<file path="src/rtl/audio_mem_sequencer_pkg.sv">
// Shared definitions for the audio PSRAM sequencer and other PSRAM clients.
// Holds the sequencer state encoding and the default async-PSRAM timing.
package audio_mem_sequencer_pkg;

    localparam int unsigned PSRAM_ACCESS_CYCLES  = 8;
    localparam int unsigned PSRAM_RECOVER_CYCLES = 2;

    typedef enum logic [2:0] {
        StIdle,
        StRecWait,
        StRecAcc,
        StRecRcv,
        StPlayWait,
        StPlayAcc,
        StPlayRcv
    } seq_state_e;

    // Counter width able to hold (max(a, b) - 1).
    function automatic int unsigned timer_width(input int unsigned a, input int unsigned b);
        int unsigned m;
        m = (a > b) ? a : b;
        return $clog2(m) + 1;
    endfunction

endpackage

</file>
<file path="src/rtl/audio_mem_sequencer_access_timer.sv">
// Load/countdown phase timer; o_tc marks the last cycle of a loaded phase.
// A phase loaded with N-1 therefore lasts exactly N cycles.
module audio_mem_sequencer_access_timer #(
    parameter int unsigned CNT_W = 4
) (
    input  logic             clk,
    input  logic             rst_n,
    input  logic             i_load,
    input  logic [CNT_W-1:0] i_load_val,
    output logic             o_tc
);

    logic [CNT_W-1:0] r_cnt;

    always_ff @(posedge clk or negedge rst_n) begin
        if (!rst_n) begin
            r_cnt <= '0;
        end else if (i_load) begin
            r_cnt <= i_load_val;
        end else if (r_cnt != '0) begin
            r_cnt <= r_cnt - CNT_W'(1);
        end
    end

    assign o_tc = (r_cnt == '0);

endmodule

</file>
<file path="src/rtl/audio_mem_sequencer.sv">
// Record/playback sequencer feeding the cellular-RAM access block.
// Turns sample strobes into single timed PSRAM reads/writes at incrementing addresses.
module audio_mem_sequencer
    import audio_mem_sequencer_pkg::*;
#(
    parameter int unsigned        ADDR_W         = 24,
    parameter int unsigned        DATA_W         = 16,
    parameter int unsigned        ACCESS_CYCLES  = PSRAM_ACCESS_CYCLES,
    parameter int unsigned        RECOVER_CYCLES = PSRAM_RECOVER_CYCLES,
    parameter logic [ADDR_W-1:0]  MAX_ADDR       = '1
) (
    input  logic              clk,
    input  logic              rst_n,
    input  logic              rec_start,
    input  logic              play_start,
    input  logic              stop,
    input  logic [DATA_W-1:0] sample_in,
    input  logic              sample_in_valid,
    input  logic              sample_req,
    output logic [DATA_W-1:0] sample_out,
    output logic              sample_out_valid,
    output logic [ADDR_W-1:0] addr,
    output logic [DATA_W-1:0] dW,
    output logic              RE,
    output logic              WE,
    input  logic [DATA_W-1:0] dR,
    output logic              busy,
    output logic              full,
    output logic              overrun,
    output logic              done,
    output logic [ADDR_W-1:0] rec_len
);

    localparam int unsigned TMR_W = timer_width(ACCESS_CYCLES, RECOVER_CYCLES);
    localparam logic [TMR_W-1:0] ACC_LOAD = TMR_W'(ACCESS_CYCLES - 1);
    localparam logic [TMR_W-1:0] RCV_LOAD = TMR_W'(RECOVER_CYCLES - 1);
    // Length of a recording that filled memory; saturates when MAX_ADDR is all-ones.
    localparam logic [ADDR_W-1:0] LEN_FULL =
        (MAX_ADDR == {ADDR_W{1'b1}}) ? MAX_ADDR : MAX_ADDR + ADDR_W'(1);

    seq_state_e        r_state, w_state_nxt;
    logic [ADDR_W-1:0] r_ptr, w_ptr_nxt;
    logic [ADDR_W-1:0] r_addr, w_addr_nxt;
    logic [DATA_W-1:0] r_dw, w_dw_nxt;
    logic              r_re, w_re_nxt;
    logic              r_we, w_we_nxt;
    logic [DATA_W-1:0] r_sout, w_sout_nxt;
    logic              r_sout_v, w_sout_v_nxt;
    logic              r_busy, w_busy_nxt;
    logic              r_full, w_full_nxt;
    logic              r_overrun, w_overrun_nxt;
    logic              r_done, w_done_nxt;
    logic [ADDR_W-1:0] r_rec_len, w_rec_len_nxt;
    logic              r_hold_v, w_hold_v_nxt;
    logic [DATA_W-1:0] r_hold_d, w_hold_d_nxt;
    logic              r_stop_pend, w_stop_pend_nxt;
    logic              r_req_pend, w_req_pend_nxt;

    logic              w_tmr_load;
    logic [TMR_W-1:0]  w_tmr_val;
    logic              w_tmr_tc;
    logic              w_hold_take;
    logic              w_in_rec;
    logic              w_in_play;
    logic              w_stop;

    audio_mem_sequencer_access_timer #(
        .CNT_W (TMR_W)
    ) u_timer (
        .clk        (clk),
        .rst_n      (rst_n),
        .i_load     (w_tmr_load),
        .i_load_val (w_tmr_val),
        .o_tc       (w_tmr_tc)
    );

    assign w_in_rec  = (r_state inside {StRecWait, StRecAcc, StRecRcv});
    assign w_in_play = (r_state inside {StPlayWait, StPlayAcc, StPlayRcv});
    assign w_stop    = stop | r_stop_pend;

    always_ff @(posedge clk or negedge rst_n) begin
        if (!rst_n) begin
            r_state     <= StIdle;
            r_ptr       <= '0;
            r_addr      <= '0;
            r_dw        <= '0;
            r_re        <= 1'b0;
            r_we        <= 1'b0;
            r_sout      <= '0;
            r_sout_v    <= 1'b0;
            r_busy      <= 1'b0;
            r_full      <= 1'b0;
            r_overrun   <= 1'b0;
            r_done      <= 1'b0;
            r_rec_len   <= '0;
            r_hold_v    <= 1'b0;
            r_hold_d    <= '0;
            r_stop_pend <= 1'b0;
            r_req_pend  <= 1'b0;
        end else begin
            r_state     <= w_state_nxt;
            r_ptr       <= w_ptr_nxt;
            r_addr      <= w_addr_nxt;
            r_dw        <= w_dw_nxt;
            r_re        <= w_re_nxt;
            r_we        <= w_we_nxt;
            r_sout      <= w_sout_nxt;
            r_sout_v    <= w_sout_v_nxt;
            r_busy      <= w_busy_nxt;
            r_full      <= w_full_nxt;
            r_overrun   <= w_overrun_nxt;
            r_done      <= w_done_nxt;
            r_rec_len   <= w_rec_len_nxt;
            r_hold_v    <= w_hold_v_nxt;
            r_hold_d    <= w_hold_d_nxt;
            r_stop_pend <= w_stop_pend_nxt;
            r_req_pend  <= w_req_pend_nxt;
        end
    end

    always_comb begin
        w_state_nxt     = r_state;
        w_ptr_nxt       = r_ptr;
        w_addr_nxt      = r_addr;
        w_dw_nxt        = r_dw;
        w_re_nxt        = r_re;
        w_we_nxt        = r_we;
        w_sout_nxt      = r_sout;
        w_sout_v_nxt    = 1'b0;
        w_full_nxt      = r_full;
        w_overrun_nxt   = r_overrun;
        w_done_nxt      = 1'b0;
        w_rec_len_nxt   = r_rec_len;
        w_hold_v_nxt    = r_hold_v;
        w_hold_d_nxt    = r_hold_d;
        w_stop_pend_nxt = r_stop_pend;
        w_req_pend_nxt  = r_req_pend;
        w_tmr_load      = 1'b0;
        w_tmr_val       = '0;
        w_hold_take     = 1'b0;

        unique case (r_state)
            StIdle: begin
                if (rec_start) begin
                    w_ptr_nxt     = '0;
                    w_full_nxt    = 1'b0;
                    w_overrun_nxt = 1'b0;
                    w_state_nxt   = StRecWait;
                end else if (play_start) begin
                    w_ptr_nxt   = '0;
                    w_state_nxt = StPlayWait;
                end
            end
            StRecWait: begin
                if (w_stop) begin
                    w_rec_len_nxt = r_ptr;
                    w_state_nxt   = StIdle;
                end else if (r_hold_v) begin
                    w_addr_nxt   = r_ptr;
                    w_dw_nxt     = r_hold_d;
                    w_we_nxt     = 1'b1;
                    w_hold_v_nxt = 1'b0;
                    w_hold_take  = 1'b1;
                    w_tmr_load   = 1'b1;
                    w_tmr_val    = ACC_LOAD;
                    w_state_nxt  = StRecAcc;
                end
            end
            StRecAcc: begin
                if (w_tmr_tc) begin
                    w_we_nxt    = 1'b0;
                    w_tmr_load  = 1'b1;
                    w_tmr_val   = RCV_LOAD;
                    w_state_nxt = StRecRcv;
                end
            end
            StRecRcv: begin
                if (w_tmr_tc) begin
                    w_ptr_nxt = r_ptr + ADDR_W'(1);
                    if (r_ptr == MAX_ADDR) begin
                        w_full_nxt    = 1'b1;
                        w_rec_len_nxt = LEN_FULL;
                        w_state_nxt   = StIdle;
                    end else if (w_stop) begin
                        w_rec_len_nxt = r_ptr + ADDR_W'(1);
                        w_state_nxt   = StIdle;
                    end else begin
                        w_state_nxt = StRecWait;
                    end
                end
            end
            StPlayWait: begin
                if (w_stop) begin
                    w_state_nxt = StIdle;
                end else if (r_ptr == r_rec_len) begin
                    w_done_nxt  = 1'b1;
                    w_state_nxt = StIdle;
                end else if (r_req_pend) begin
                    w_addr_nxt     = r_ptr;
                    w_re_nxt       = 1'b1;
                    w_req_pend_nxt = 1'b0;
                    w_tmr_load     = 1'b1;
                    w_tmr_val      = ACC_LOAD;
                    w_state_nxt    = StPlayAcc;
                end
            end
            StPlayAcc: begin
                if (w_tmr_tc) begin
                    w_sout_nxt   = dR;
                    w_sout_v_nxt = 1'b1;
                    w_re_nxt     = 1'b0;
                    w_tmr_load   = 1'b1;
                    w_tmr_val    = RCV_LOAD;
                    w_state_nxt  = StPlayRcv;
                end
            end
            StPlayRcv: begin
                if (w_tmr_tc) begin
                    w_ptr_nxt   = r_ptr + ADDR_W'(1);
                    w_state_nxt = w_stop ? StIdle : StPlayWait;
                end
            end
            default: w_state_nxt = StIdle;
        endcase

        // A sample arriving as the held one is written still fits.
        if (w_in_rec && sample_in_valid) begin
            if (r_hold_v && !w_hold_take) begin
                w_overrun_nxt = 1'b1;
            end else begin
                w_hold_v_nxt = 1'b1;
                w_hold_d_nxt = sample_in;
            end
        end
        if ((w_in_rec || w_in_play) && stop) begin
            w_stop_pend_nxt = 1'b1;
        end
        if (w_in_play && sample_req && !r_req_pend) begin
            w_req_pend_nxt = 1'b1;
        end
        if (w_state_nxt == StIdle) begin
            w_hold_v_nxt    = 1'b0;
            w_stop_pend_nxt = 1'b0;
            w_req_pend_nxt  = 1'b0;
        end
        w_busy_nxt = (w_state_nxt != StIdle);
    end

    assign sample_out       = r_sout;
    assign sample_out_valid = r_sout_v;
    assign addr             = r_addr;
    assign dW               = r_dw;
    assign RE               = r_re;
    assign WE               = r_we;
    assign busy             = r_busy;
    assign full             = r_full;
    assign overrun          = r_overrun;
    assign done             = r_done;
    assign rec_len          = r_rec_len;

endmodule

</file>
<file path="config.mk">
export PLATFORM = asap7
export DESIGN_NAME = audio_mem_sequencer
export DESIGN_NICKNAME = d
export VERILOG_FILES = /design/src/rtl/audio_mem_sequencer_pkg.sv /design/src/rtl/audio_mem_sequencer_access_timer.sv /design/src/rtl/audio_mem_sequencer.sv
export SDC_FILE = /design/constraint.sdc
export NUM_CORES = 1
export LEC_CHECK = 0
export ABC_AREA = 1
export BUFFER_PORTS_ARGS = -buffer_cell BUFx4_ASAP7_75t_R
export CORE_MARGIN = 1
export CORE_UTILIZATION = 50
export CORNER = BC
export CTS_BUF_LIST = BUFx2_ASAP7_75t_R BUFx4_ASAP7_75t_R BUFx8_ASAP7_75t_R
export DETAILED_ROUTE_END_ITERATION = 10
export MAX_ROUTING_LAYER = M5
export PLACE_DENSITY = 0.72
export SYNTH_ARGS = -nofsm -noshare
export SYNTH_HDL_FRONTEND = slang
export SYNTH_SLANG_ARGS = --single-unit
</file>
<file path="constraint.sdc">
# times in ps, capacitances in fF
create_clock -name clk -period 450 [get_ports clk]
set_input_delay 90 -clock clk [delete_from_list [all_inputs] [get_ports clk]]
set_output_delay 90 -clock clk [all_outputs]
set_load 1 [all_outputs]
</file>
=== Word level (Yosys, flattened, before mapping) ===
Cells that the tools add are included.

* Bits in registers: 137
* Bits in latches: 0
* RAM bits: 0
* Memory bits (read-only): 0
* Output and inout bits: 87
* Word-level logic and storage cells: 162
* Memories: 0

* Add/sub/neg operators: 2
* Multipliers: 0
* Div/mod/pow operators: 0
* $lt $le $gt $ge: 0
* Equal/unequal tests: 24
* Shift-type cells: 0
* Mux-type cells: 79
* Bitwise operators: 3
* Reductions and logical operators: 36

{| class="wikitable"
|+ Operators with widths
! cell !! count
|-
| $mux 24 || 12
|-
| $pmux 24 s2 || 3
|-
| $mux 3 || 17
|-
| $mux 1 || 39
|-
| $add 24x1->24 const B || 1
|-
| $eq 24x24->1 || 1
|-
| $eq 24x24->1 const B || 1
|-
| $pmux 3 s7 || 1
|-
| $reduce_bool 2->1 || 8
|-
| $ne 2x2->1 const B || 7
|-
| $reduce_and 4->1 || 3
|-
| $reduce_bool 3->1 || 4
|-
| $ne 2x1->1 const B || 5
|-
| $eq 3x3->1 const B || 3
|-
| $pmux 3 s3 || 1
|-
| $reduce_and 3->1 || 3
|-
| $mux 4 || 2
|-
| $eq 3x2->1 const B || 2
|-
| $logic_not 3->1 || 2
|-
| $ne 3x1->1 const B || 2
|-
| $pmux 1 s2 || 3
|-
| $reduce_and 6->1 || 1
|-
| $logic_and 1x1->1 || 5
|-
| $reduce_and 5->1 || 1
|-
| 13 further kinds || 17
|}

=== Logic depth before layout (Yosys ltp) ===
Gate-level depths: netlist of the first run.

* Depth after elaboration: 8
* Mapped depth: 11
* Mapped depth without buffers: 10

=== Cells and area by module ===
A second synthesis of the first run with hierarchy kept.

* Cell total of the unflattened synthesis: 773
* Area total of the unflattened synthesis: 110.225 µm²

{| class="wikitable"
|+ By module, submodules not included
! module !! times used !! cells an instance !! area an instance (µm²) !! sequential area each (µm²)
|-
| audio_mem_sequencer || 1 || 746 || 106.317 || 50.418
|-
| audio_mem_sequencer_access_timer || 1 || 27 || 3.907 || 1.516
|}

=== Least setup slack after synthesis of the first run ===
OpenSTA, ideal clock, no wires.

* Path type: in2reg
* Start: input port stop
* End: register r_addr[10], in the netlist addr[10]
* Library setup time: 6.5 ps
* Arrival: 249.1 ps
* Required time: 443.5 ps
* Path slack: 194.4 ps
* Stages on the path: 8
* Buffers on the path: 1
* Cells stage by stage: NOR2x1 > INVx1 > NOR2x1 > NAND2x1 > OAI21x1 > BUFx2 > NAND2x1 > OAI21x1

* Word-level cells in the longest chain between the ends: 3
* Elaborated cells between the ends (all ways): 4

{| class="wikitable"
|+ RTL lines
! item !! line !! source
|-
| start, declared || audio_mem_sequencer.sv:16 || <nowiki>input logic stop,</nowiki>
|-
| $or 1x1->1 (*) || audio_mem_sequencer.sv:79 || <nowiki>assign w_stop = stop | r_stop_pend;</nowiki>
|-
| $ne 2x2->1 (no source line) || n/a ||
|-
| $reduce_and 6->1 (no source line) (*) || n/a ||
|-
| end signal, assigned || audio_mem_sequencer.sv:103 || <nowiki>r_addr <= w_addr_nxt;</nowiki>
|-
| end, declared || audio_mem_sequencer.sv:43 || <nowiki>logic [ADDR_W-1:0] r_addr, w_addr_nxt;</nowiki>
|}

Mark *: on every way between the ends. The rest lies on a longest branch, timed or not.
A chain may end at the register's enable or synchronous reset.

=== Worst setup path after layout of the first run ===
* Start: register r_state[0]
* End: register r_ptr[20]

* Word-level cells in the longest chain between the ends: 4
* Elaborated cells between the ends (all ways): 9

{| class="wikitable"
|+ RTL lines
! item !! line !! source
|-
| start, declared || audio_mem_sequencer.sv:41 || <nowiki>seq_state_e r_state, w_state_nxt;</nowiki>
|-
| start signal, assigned || audio_mem_sequencer.sv:83 || <nowiki>r_state <= StIdle;</nowiki>
|-
| start signal, assigned || audio_mem_sequencer.sv:101 || <nowiki>r_state <= w_state_nxt;</nowiki>
|-
| $eq 3x2->1 / $eq 3x3->1 (equally long branches) || audio_mem_sequencer.sv:142 || <nowiki>unique case (r_state)</nowiki>
|-
| $reduce_or 2->1 (no source line) || n/a ||
|-
| $ne 2x1->1 (no source line) / $reduce_bool 2->1 (equally long branches) || n/a ||
|-
| $reduce_and 3->1 (no source line) || n/a ||
|-
| end signal, assigned || audio_mem_sequencer.sv:102 || <nowiki>r_ptr <= w_ptr_nxt;</nowiki>
|-
| end, declared || audio_mem_sequencer.sv:42 || <nowiki>logic [ADDR_W-1:0] r_ptr, w_ptr_nxt;</nowiki>
|}

Several ways; a longest one is shown, not always the timed one.

==> results.toml, run 1 <==
[status]
outcome = "finished with violations"
violations = "slew limit"

[synthesis]
synth_compound_area_frac = 0.1968
synth_largest_area_cell = "DFFASRHQNx1"
netlist_area_sq_um = 108.6
synth_top_area_frac = 0.4782
syn_inst = 774
ys_top_cells_by_area = "DFFASRHQNx1 (48%), NAND2x1 (8.1%), OAI21x1 (7.7%)"
ys.flop_type = "DFFASRHQNx1"
synth_comb_area_leader = "compound AO/OA/AOI/OAI gates"
synthArstFlopShare = 1.000
synth_simple_gate_area_share = 0.1784
synthDistinctLibCells = 28
synth-seq-cells = 137
avgSynthCellArea_sq_um = 0.1403
synthXorXnorAreaFrac = 0.05612
ys_seq_area_frac = 0.4782
synth.most_common_cell = "INVx1"
yosys_warnings = 1
synth_common_cells = "INVx1 (155), DFFASRHQNx1 (137), NAND2x1 (100)"
synthAdderAreaFrac = 0

[setup_path]
critical-path-max-stage-delay_ps = 59
cpMostUsedCell = "NOR2x1"
crit_slowest_cell = "DFFASRHQNx1"
crit_chain = "NOR2x1, AND2x2, AO32x1, NOR2x1, NAND2x1, BUFx3, OAI22x1"
crit_fanout = 18
cp_data_arrival_time_ps = 357
end_kind = "register"
cp_data_required_time_ps = 492
critPathLaunchType = "register"
worstSetupPathType = "reg -> reg"

[placed_design]
pre_cts_ws_ps = 140.4
place_area_sq_um = 128.9
io_buffers = 125
dp.cells = 1117
routabilityCongestion = 0.5858
dp_hpwl_mm = 1.502

[global_routing]
gr-total-overflow = 0
grt_pass1_wl_mm = 3.370
grt_pass1_vias = 6713
grt_max_degree = 101
grtUsageTotal = 0.1199

[routing]
viasPerCell = 6.343
wl_m2_microns = 847
routedWlPerCell_microns = 1.792
drtIter0Drc = 189
drc = 0
m4_length_microns = 167
dr.pass1.iters = 3
wirelength_mm = 2.059
dr_wl_m3_microns = 975
final_antenna_net_count = 0
vias = 7288

[die]
start_util = 0.5071
die_x_microns = 16.74
num_io_pins = 126
rows = 54
dieHeight_microns = 16.74
design.core.area_sq_um = 214.2
die_area_sq_um = 280.1

[sta]
setup-tns-final_ps = 0
min_period_ps = 315.2
clock_skew_ps = 4.478
min_period_over_period = 0.7004
setup_slack_ps = 134.8
hold_slack_ps = 38.41
drv_slew = 43
finalHoldViolCount = 0
grt_setup_unrepaired = "no"
setup_viol = 0
worst_slew_pin_slew_ps = 377.7
relSlewSlack = -0.1803
max_freq_mhz = 3173

[cts]
clockBufferDepth = 2
post_cts_resized = 0
cts_buffers = 17
h-tree-depth = 4
cts.sinks = 137
holdBufCountCts = 0
cts_tree = "done"
cts_root_buffer = "BUFx4"
post-cts-setup-buffers = 0
clock_latency_ps = 59
clk_pin_slew_ps = 13

[power_and_ir_drop]
leakagePower_nw = 66.17
p_per_area_mw_per_mm2 = 16860
ir_worst_vdd_uv = 4492

[layout]
nets = 1067
finalNonFillerCells = 1149
area_delta_synth_final_pct = 23.16
final_area_sq_um = 133.7
drive_gt1_frac = 0.2354
n_antenna_cell = 0

[hold_path]
hp-class = "reg -> reg"

[flow_run]
maxCapViolCount = 0
==> final timing paths <==
path                       slack, ps            startpoint               endpoint  cells past startpoint
min reg2reg                       38  addr[12]$_DFFE_PN0P_   addr[12]$_DFFE_PN0P_                      1
max reg2reg                      135  r_state[0]$_DFF_PN0_  r_ptr[20]$_DFFE_PN0P_                      7
max in group asynchronous        288                 rst_n   r_state[2]$_DFF_PN0_                      1
min                               38  addr[12]$_DFFE_PN0P_   addr[12]$_DFFE_PN0P_                      1
min in group asynchronous         45                 rst_n    addr[3]$_DFFE_PN0P_                      1
max                              135  r_state[0]$_DFF_PN0_  r_ptr[20]$_DFFE_PN0P_                      7
==> kinds of logic (layout without fill, tap and decap cells) <==
| kind of cell | after synthesis | after routing |
|---|---|---|
| simple gates | 214 | 214 |
| compound gates | 189 | 189 |
| other cells | 1 | 137 |
| buf+inv | 195 | 326 |
| xor+xnor | 38 | 38 |
| flops | 137 | 137 |
==> layout make-up <==
type	instances	area, sq um
clock inverters	14	1.779
multi-input cells	441	46.85
tie cells	137	5.992
clock buffers	18	3.076
well taps	108	3.149
fillers	1187	80.41
repair buffers	138	14.13
flip-flops and latches	137	51.93
inverters	156	6.838
==> routing by layer <==
layer | global-route usage | up-vias | share of wire
M1 | - | 2787 | -
M2 | 0.2282 | 4047 | 0.41
M3 | 0.1735 | 373 | 0.47
M4 | 0.02712 | 81 | 0.081
M5 | 0.02593 | 0 | 0.034
M6 | - | 0 | 0
M7 | - | - | 0
==> report_power, final <==
group / switching, mW / total (mW) / internal [mW]
sequential: 0.123 / 0.759 / 0.635
combinational: 0.574 / 1.09 / 0.519
clock: 0.205 / 0.404 / 0.199
==> critical path: cells and delay by family, from the launching register on <==
family / cells / cell delay [ps]
simple gates: 4 / 145
flops: 1 / 59
compound gates: 2 / 48
buf+inv: 1 / 40
==> state kept, by name (all words and copies together), names as in the netlist, 3 cells and up <==
name / count
rec_len: 24
r_state: 3
dW: 16
u_timer.r_cnt: 4
sample_out: 16
r_hold_d: 16
r_ptr: 24
addr: 24
==> cell usage in the layout (no fill, tap or decap), types with 4 or more instances in the layout <==
master	instances
XOR2x2	37
TIEHIx1	137
OA21x2	24
BUFx4	126
OR3x1	4
NAND3x1	4
AND2x2	8
INVx5	6
BUFx3	9
BUFx8	17
OAI22x1	31
NOR2x1	58
INVx4	4
AOI21x1	13
NAND2x1	100
DFFASRHQNx1	137
AO21x1	44
BUFx6f	4
AND3x1	29
INVx1	155
OAI21x1	72
==> per-stage QoR <==
stage	utilization	power [mW]
after global placement	0.6019	1.861
final	0.6245	2.255
after CTS	0.6245	2.270
after detailed placement	0.6019	1.868
after floorplan	-	1.544
after global routing	0.6245	2.341
No activity file was read; power rests on OpenSTA's default activity.
==> inputs of run 2 (changes only) <==
Settings changed: PLACE_DENSITY 0.72 to 0.75.
Clock period 450 ps to 270 ps, I/O delays scaled along.
==> results.toml, run 2 (same netlist as run 1, synthesis figures left out) <==
[cts]
h-tree-depth = 4
cts_root_buffer = "BUFx4"
cts_tree = "done"
cts.sinks = 137
clockBufferDepth = 2
holdBufCountCts = 0
cts_buffers = 17
clock_latency_ps = 59
clk_pin_slew_ps = 13

[routing]
final_antenna_net_count = 0
vias = 7261
wl_m2_microns = 791
routedWlPerCell_microns = 1.750
drtIter0Drc = 97
wirelength_mm = 2.032
drc = 0
viasPerCell = 6.254
dr_wl_m3_mm = 1.000
dr.pass1.iters = 4
m4_length_microns = 180

[sta]
relSlewSlack = 0.7148
finalHoldViolCount = 0
clock_skew_ps = 4.606
setup-tns-final_ps = 0
hold_slack_ps = 9.425
grt_setup_unrepaired = "no"
max_freq_mhz = 3892
min_period_over_period = 0.9516
setup_viol = 0
drv_slew = 0
min_period_ps = 256.9
worst_slew_pin_slew_ps = 91.25

[die]
die_x_microns = 16.74
design.core.area_sq_um = 214.2
start_util = 0.5071
rows = 54
dieHeight_microns = 16.74
num_io_pins = 126
die_area_sq_um = 280.1

[setup_path]
critical-path-max-stage-delay_ps = 50
worstSetupPathType = "reg -> reg"
cp_data_arrival_time_ps = 299
crit_chain = "BUFx3, XOR2x2, NOR2x1, NAND2x1, NOR2x1, NAND2x1, OAI21x1, OAI21x1, BUFx3, NAND2x1, OAI21x1"
critPathLaunchType = "register"
cp_data_required_time_ps = 312
crit_slowest_cell = "DFFASRHQNx1"
crit_fanout = 22
end_kind = "register"

[placed_design]
routabilityCongestion = 0.5991
dp_hpwl_mm = 1.496
io_buffers = 125

[power_and_ir_drop]
internal-power_mw = 2.272
power_switching_mw = 1.488
p_per_area_mw_per_mm2 = 27970
power_mw = 3.760
seqPwrFrac = 0.331
ir_worst_vdd_uv = 10710
switching_share = 0.3958
p_comb_frac = 0.495
leakagePower_nw = 67.71
power.share.clock = 0.174

[layout]
n_antenna_cell = 0
final_common_cell = "INVx1"
area_delta_synth_final_pct = 23.82
drive_gt1_frac = 0.2460
nets = 1079
layout_common_cells = "INVx1 (153), DFFASRHQNx1 (137), TIEHIx1 (137)"

[flow_run]
maxCapViolCount = 0

[global_routing]
grtUsageTotal = 0.1194
grt_pass1_wl_mm = 3.349
grt_pass1_vias = 6906
gr-total-overflow = 0
grt_max_degree = 48

[status]
outcome = "finished clean"

[hold_path]
hp-class = "in -> async"
[run 2: cell types whose count changed in the layout (fill, tap and decap cells not counted), sizes merged]
cell	before	now
BUF	156	170
CKINVDC	2	0
[run 2: timing repair]
action	in CTS	in global routing
gates resized for setup	0	2
setup buffers	0	2
setup endpoints to repair	0	6
[run 2: metrics by stage]
stage	instance area [sq um]	setup slack (ps)	cells	utilization
after global routing	134.5	3.605	1161	0.6279
final	134.5	13.08	1161	0.6279
after global placement	129.9	14.89	1127	0.6068
after detailed placement	129.9	11.97	1127	0.6068
after floorplan	114.5	30.64	910	-
after CTS	134.3	8.106	1159	0.6269
[run 2: worst paths after layout]
kind,from,to,slack [ps],cells after the start
worst max register to register,r_ptr[1]$_DFFE_PN0P_,addr[19]$_DFFE_PN0P_,13,11
min in group clk,sample_in[13],r_hold_d[13]$_DFFE_PN0P_,14,2
worst max-delay path,r_ptr[1]$_DFFE_PN0P_,addr[19]$_DFFE_PN0P_,13,11
worst min register to register,addr[0]$_DFFE_PN0P_,addr[0]$_DFFE_PN0P_,38,1
worst min-delay path,rst_n,addr[2]$_DFFE_PN0P_,9,1
max in group asynchronous,rst_n,r_hold_d[8]$_DFFE_PN0P_,186,2
[run 2: area by class of cell]
class	count	area [sq um]
Clock buffer	20	3.222
Sequential cell	137	51.93
Clock inverter	12	1.094
Multi-Input combinational cell	441	46.85
Timing Repair Buffer	150	15.35
Fill cell	1171	79.69
Tie cell	137	5.992
Tap cell	108	3.149
Inverter	156	6.867
[run 2: metal layers]
layer	track usage	up-vias	share of wire
M6	-	0	0
M5	0.02679	0	0.030
M7	-	-	0
M1	-	2811	-
M4	0.02378	87	0.089
M2	0.2186	3983	0.39
M3	0.1818	380	0.49
[run 2: power by group through the flow]
stage	logic, mW	registers [mW]	clock network (mW)
floorplan	1.34	1.24	0
global placement	1.85	1.26	0
detailed placement	1.86	1.27	0
CTS	1.87	1.25	0.663
global route	1.95	1.26	0.684
finish	1.86	1.25	0.653
[run 2: critical path: cells and delay by family (launching register included)]
family / cells / cell delay [ps]
DFF: 1 / 50
AOI/OAI and AO/OA: 3 / 35
and+or+nand+nor: 5 / 61
buffers and inverters: 2 / 55
xor gates and xnor gates: 1 / 25
==> inputs of run 3 (changes only) <==
Settings changed: CORE_UTILIZATION 50 to 54, PLACE_DENSITY 0.75 to 0.79, SKIP_CTS_REPAIR_TIMING from default to 1.
==> results.toml, run 3 (same netlist as run 1, synthesis figures left out) <==
[setup_path]
crit_chain = "AND3x1, NAND2x1, BUFx3, AO32x1, NOR2x1, BUFx4, INVx1, NAND2x1, OAI21x1"
path_depth = 9
startpoint = "u_timer.r_cnt[0]$_DFFE_PN0P_"
critPathLaunchType = "register"
crit_fanout = 23
r2r-start = "u_timer.r_cnt[0]$_DFFE_PN0P_"
crit_buf_inv = 3
worstSetupPathType = "reg -> reg"
cp_top_family = "buffers and inverters"
r2r-end = "r_ptr[0]$_DFFE_PN0P_"
critical-path-max-stage-delay_ps = 54
end_kind = "register"
cp_data_required_time_ps = 321
crit_slowest_cell = "DFFASRHQNx1"
r2r_cells = 9
worst-r2r-setup-slack_ps = 13
cpMostUsedCell = "NAND2x1"
worstSetupEndpoint = "r_ptr[0]$_DFFE_PN0P_"
cp_data_arrival_time_ps = 308

[placed_design]
routabilityCongestion = 0.6222
io_buffers = 125
dp_hpwl_mm = 1.506
pre_cts_ws_ps = 14.16

[sta]
worst_slew_pin_slew_ps = 164.5
relSlewSlack = 0.4859
setup_viol = 0
min_period_ps = 257.0
max_freq_mhz = 3891
setup-tns-final_ps = 0
setup_slack_ps = 12.98
hold_slack_ps = 3.344
min_period_over_period = 0.9519
finalHoldViolCount = 0
grt_setup_unrepaired = "no"
clock_skew_ps = 5.612
drv_slew = 0

[cts]
cts_root_buffer = "BUFx4"
clock_latency_ps = 60
cts_buffers = 17
clk_pin_slew_ps = 14
cts.sinks = 137
clockBufferDepth = 2
h-tree-depth = 4
cts_tree = "done"

[die]
start_util = 0.5467
die_x_microns = 16.18
die_area_sq_um = 261.8
rows = 52
dieHeight_microns = 16.18
num_io_pins = 126
design.core.area_sq_um = 198.6

[global_routing]
gr-total-overflow = 0
grt_max_degree = 63
grt_pass1_wl_mm = 3.397
grtUsageTotal = 0.1293
grt_pass1_vias = 6981

[layout]
seq_area_sq_um = 51.93
utilization = 0.6806
multi_input_area_sq_um = 46.85
nFillCells = 1106
layout_common_cells = "INVx1 (155), DFFASRHQNx1 (137), TIEHIx1 (137)"
n_antenna_cell = 0
nets = 1085
drive_gt1_frac = 0.2483
area_delta_synth_final_pct = 24.49
final_common_cell = "INVx1"

[power_and_ir_drop]
power_switching_mw = 1.509
power_mw = 3.785
p_comb_frac = 0.494
leakagePower_nw = 68.12
power.share.clock = 0.177
ir_worst_vdd_uv = 8359
internal-power_mw = 2.275
p_per_area_mw_per_mm2 = 28000
seqPwrFrac = 0.329
switching_share = 0.3988

[routing]
final_antenna_net_count = 0
drtIter0Drc = 156
drc = 0
routedWlPerCell_microns = 1.752
vias = 7374
viasPerCell = 6.340
dr.pass1.iters = 4
wirelength_mm = 2.038

[status]
outcome = "finished clean"

[hold_path]
hp-class = "in -> async"

[flow_run]
maxCapViolCount = 0
==> run 3: power groups by stage <==
stage | clock network (mW) | logic (mW) | registers [mW]
3_3_place_gp | 0 | 1.87 | 1.26
6_report | 0.669 | 1.87 | 1.25
2_1_floorplan | 0 | 1.34 | 1.24
3_5_place_dp | 0 | 1.87 | 1.26
5_1_grt | 0.702 | 1.97 | 1.26
4_1_cts | 0.673 | 1.88 | 1.25
==> run 3: metal layers <==
layer,part of all wire,up-vias,wire [microns],track usage
M1,-,2823,-,-
M7,0,-,0,-
M4,0.091,91,186,0.02839
M6,0,0,0,-
M3,0.47,409,967,0.1885
M2,0.39,4051,803,0.2431
M5,0.039,0,80,0.03041
==> run 3: area by class of cell <==
type                       count  area share
tie                          137     0.04433
tap                          104     0.02243
multi-input combinational    441      0.3465
clock inverter                14     0.01294
inverter                     156     0.05058
timing repair buffer         156      0.1163
sequential                   137      0.3842
clock buffer                  18     0.02276
==> run 3: worst min-delay path by stage <==
stage	cells past startpoint	start	endpoint
after floorplan	1	addr[0]$_DFFE_PN0P_	addr[0]$_DFFE_PN0P_
after global placement	1	addr[19]$_DFFE_PN0P_	addr[19]$_DFFE_PN0P_
after detailed placement	1	addr[19]$_DFFE_PN0P_	addr[19]$_DFFE_PN0P_
after CTS	2	sample_in[7]	r_hold_d[7]$_DFFE_PN0P_
after global routing	1	rst_n	addr[2]$_DFFE_PN0P_
final	1	rst_n	addr[3]$_DFFE_PN0P_
==> run 3: through the flow <==
step                      area, sq um  std cells
after floorplan                 114.5        910
after global placement          130.3       1131
after detailed placement        130.3       1131
after CTS                       135.2       1163
after global routing            135.2       1163
final                           135.2       1163
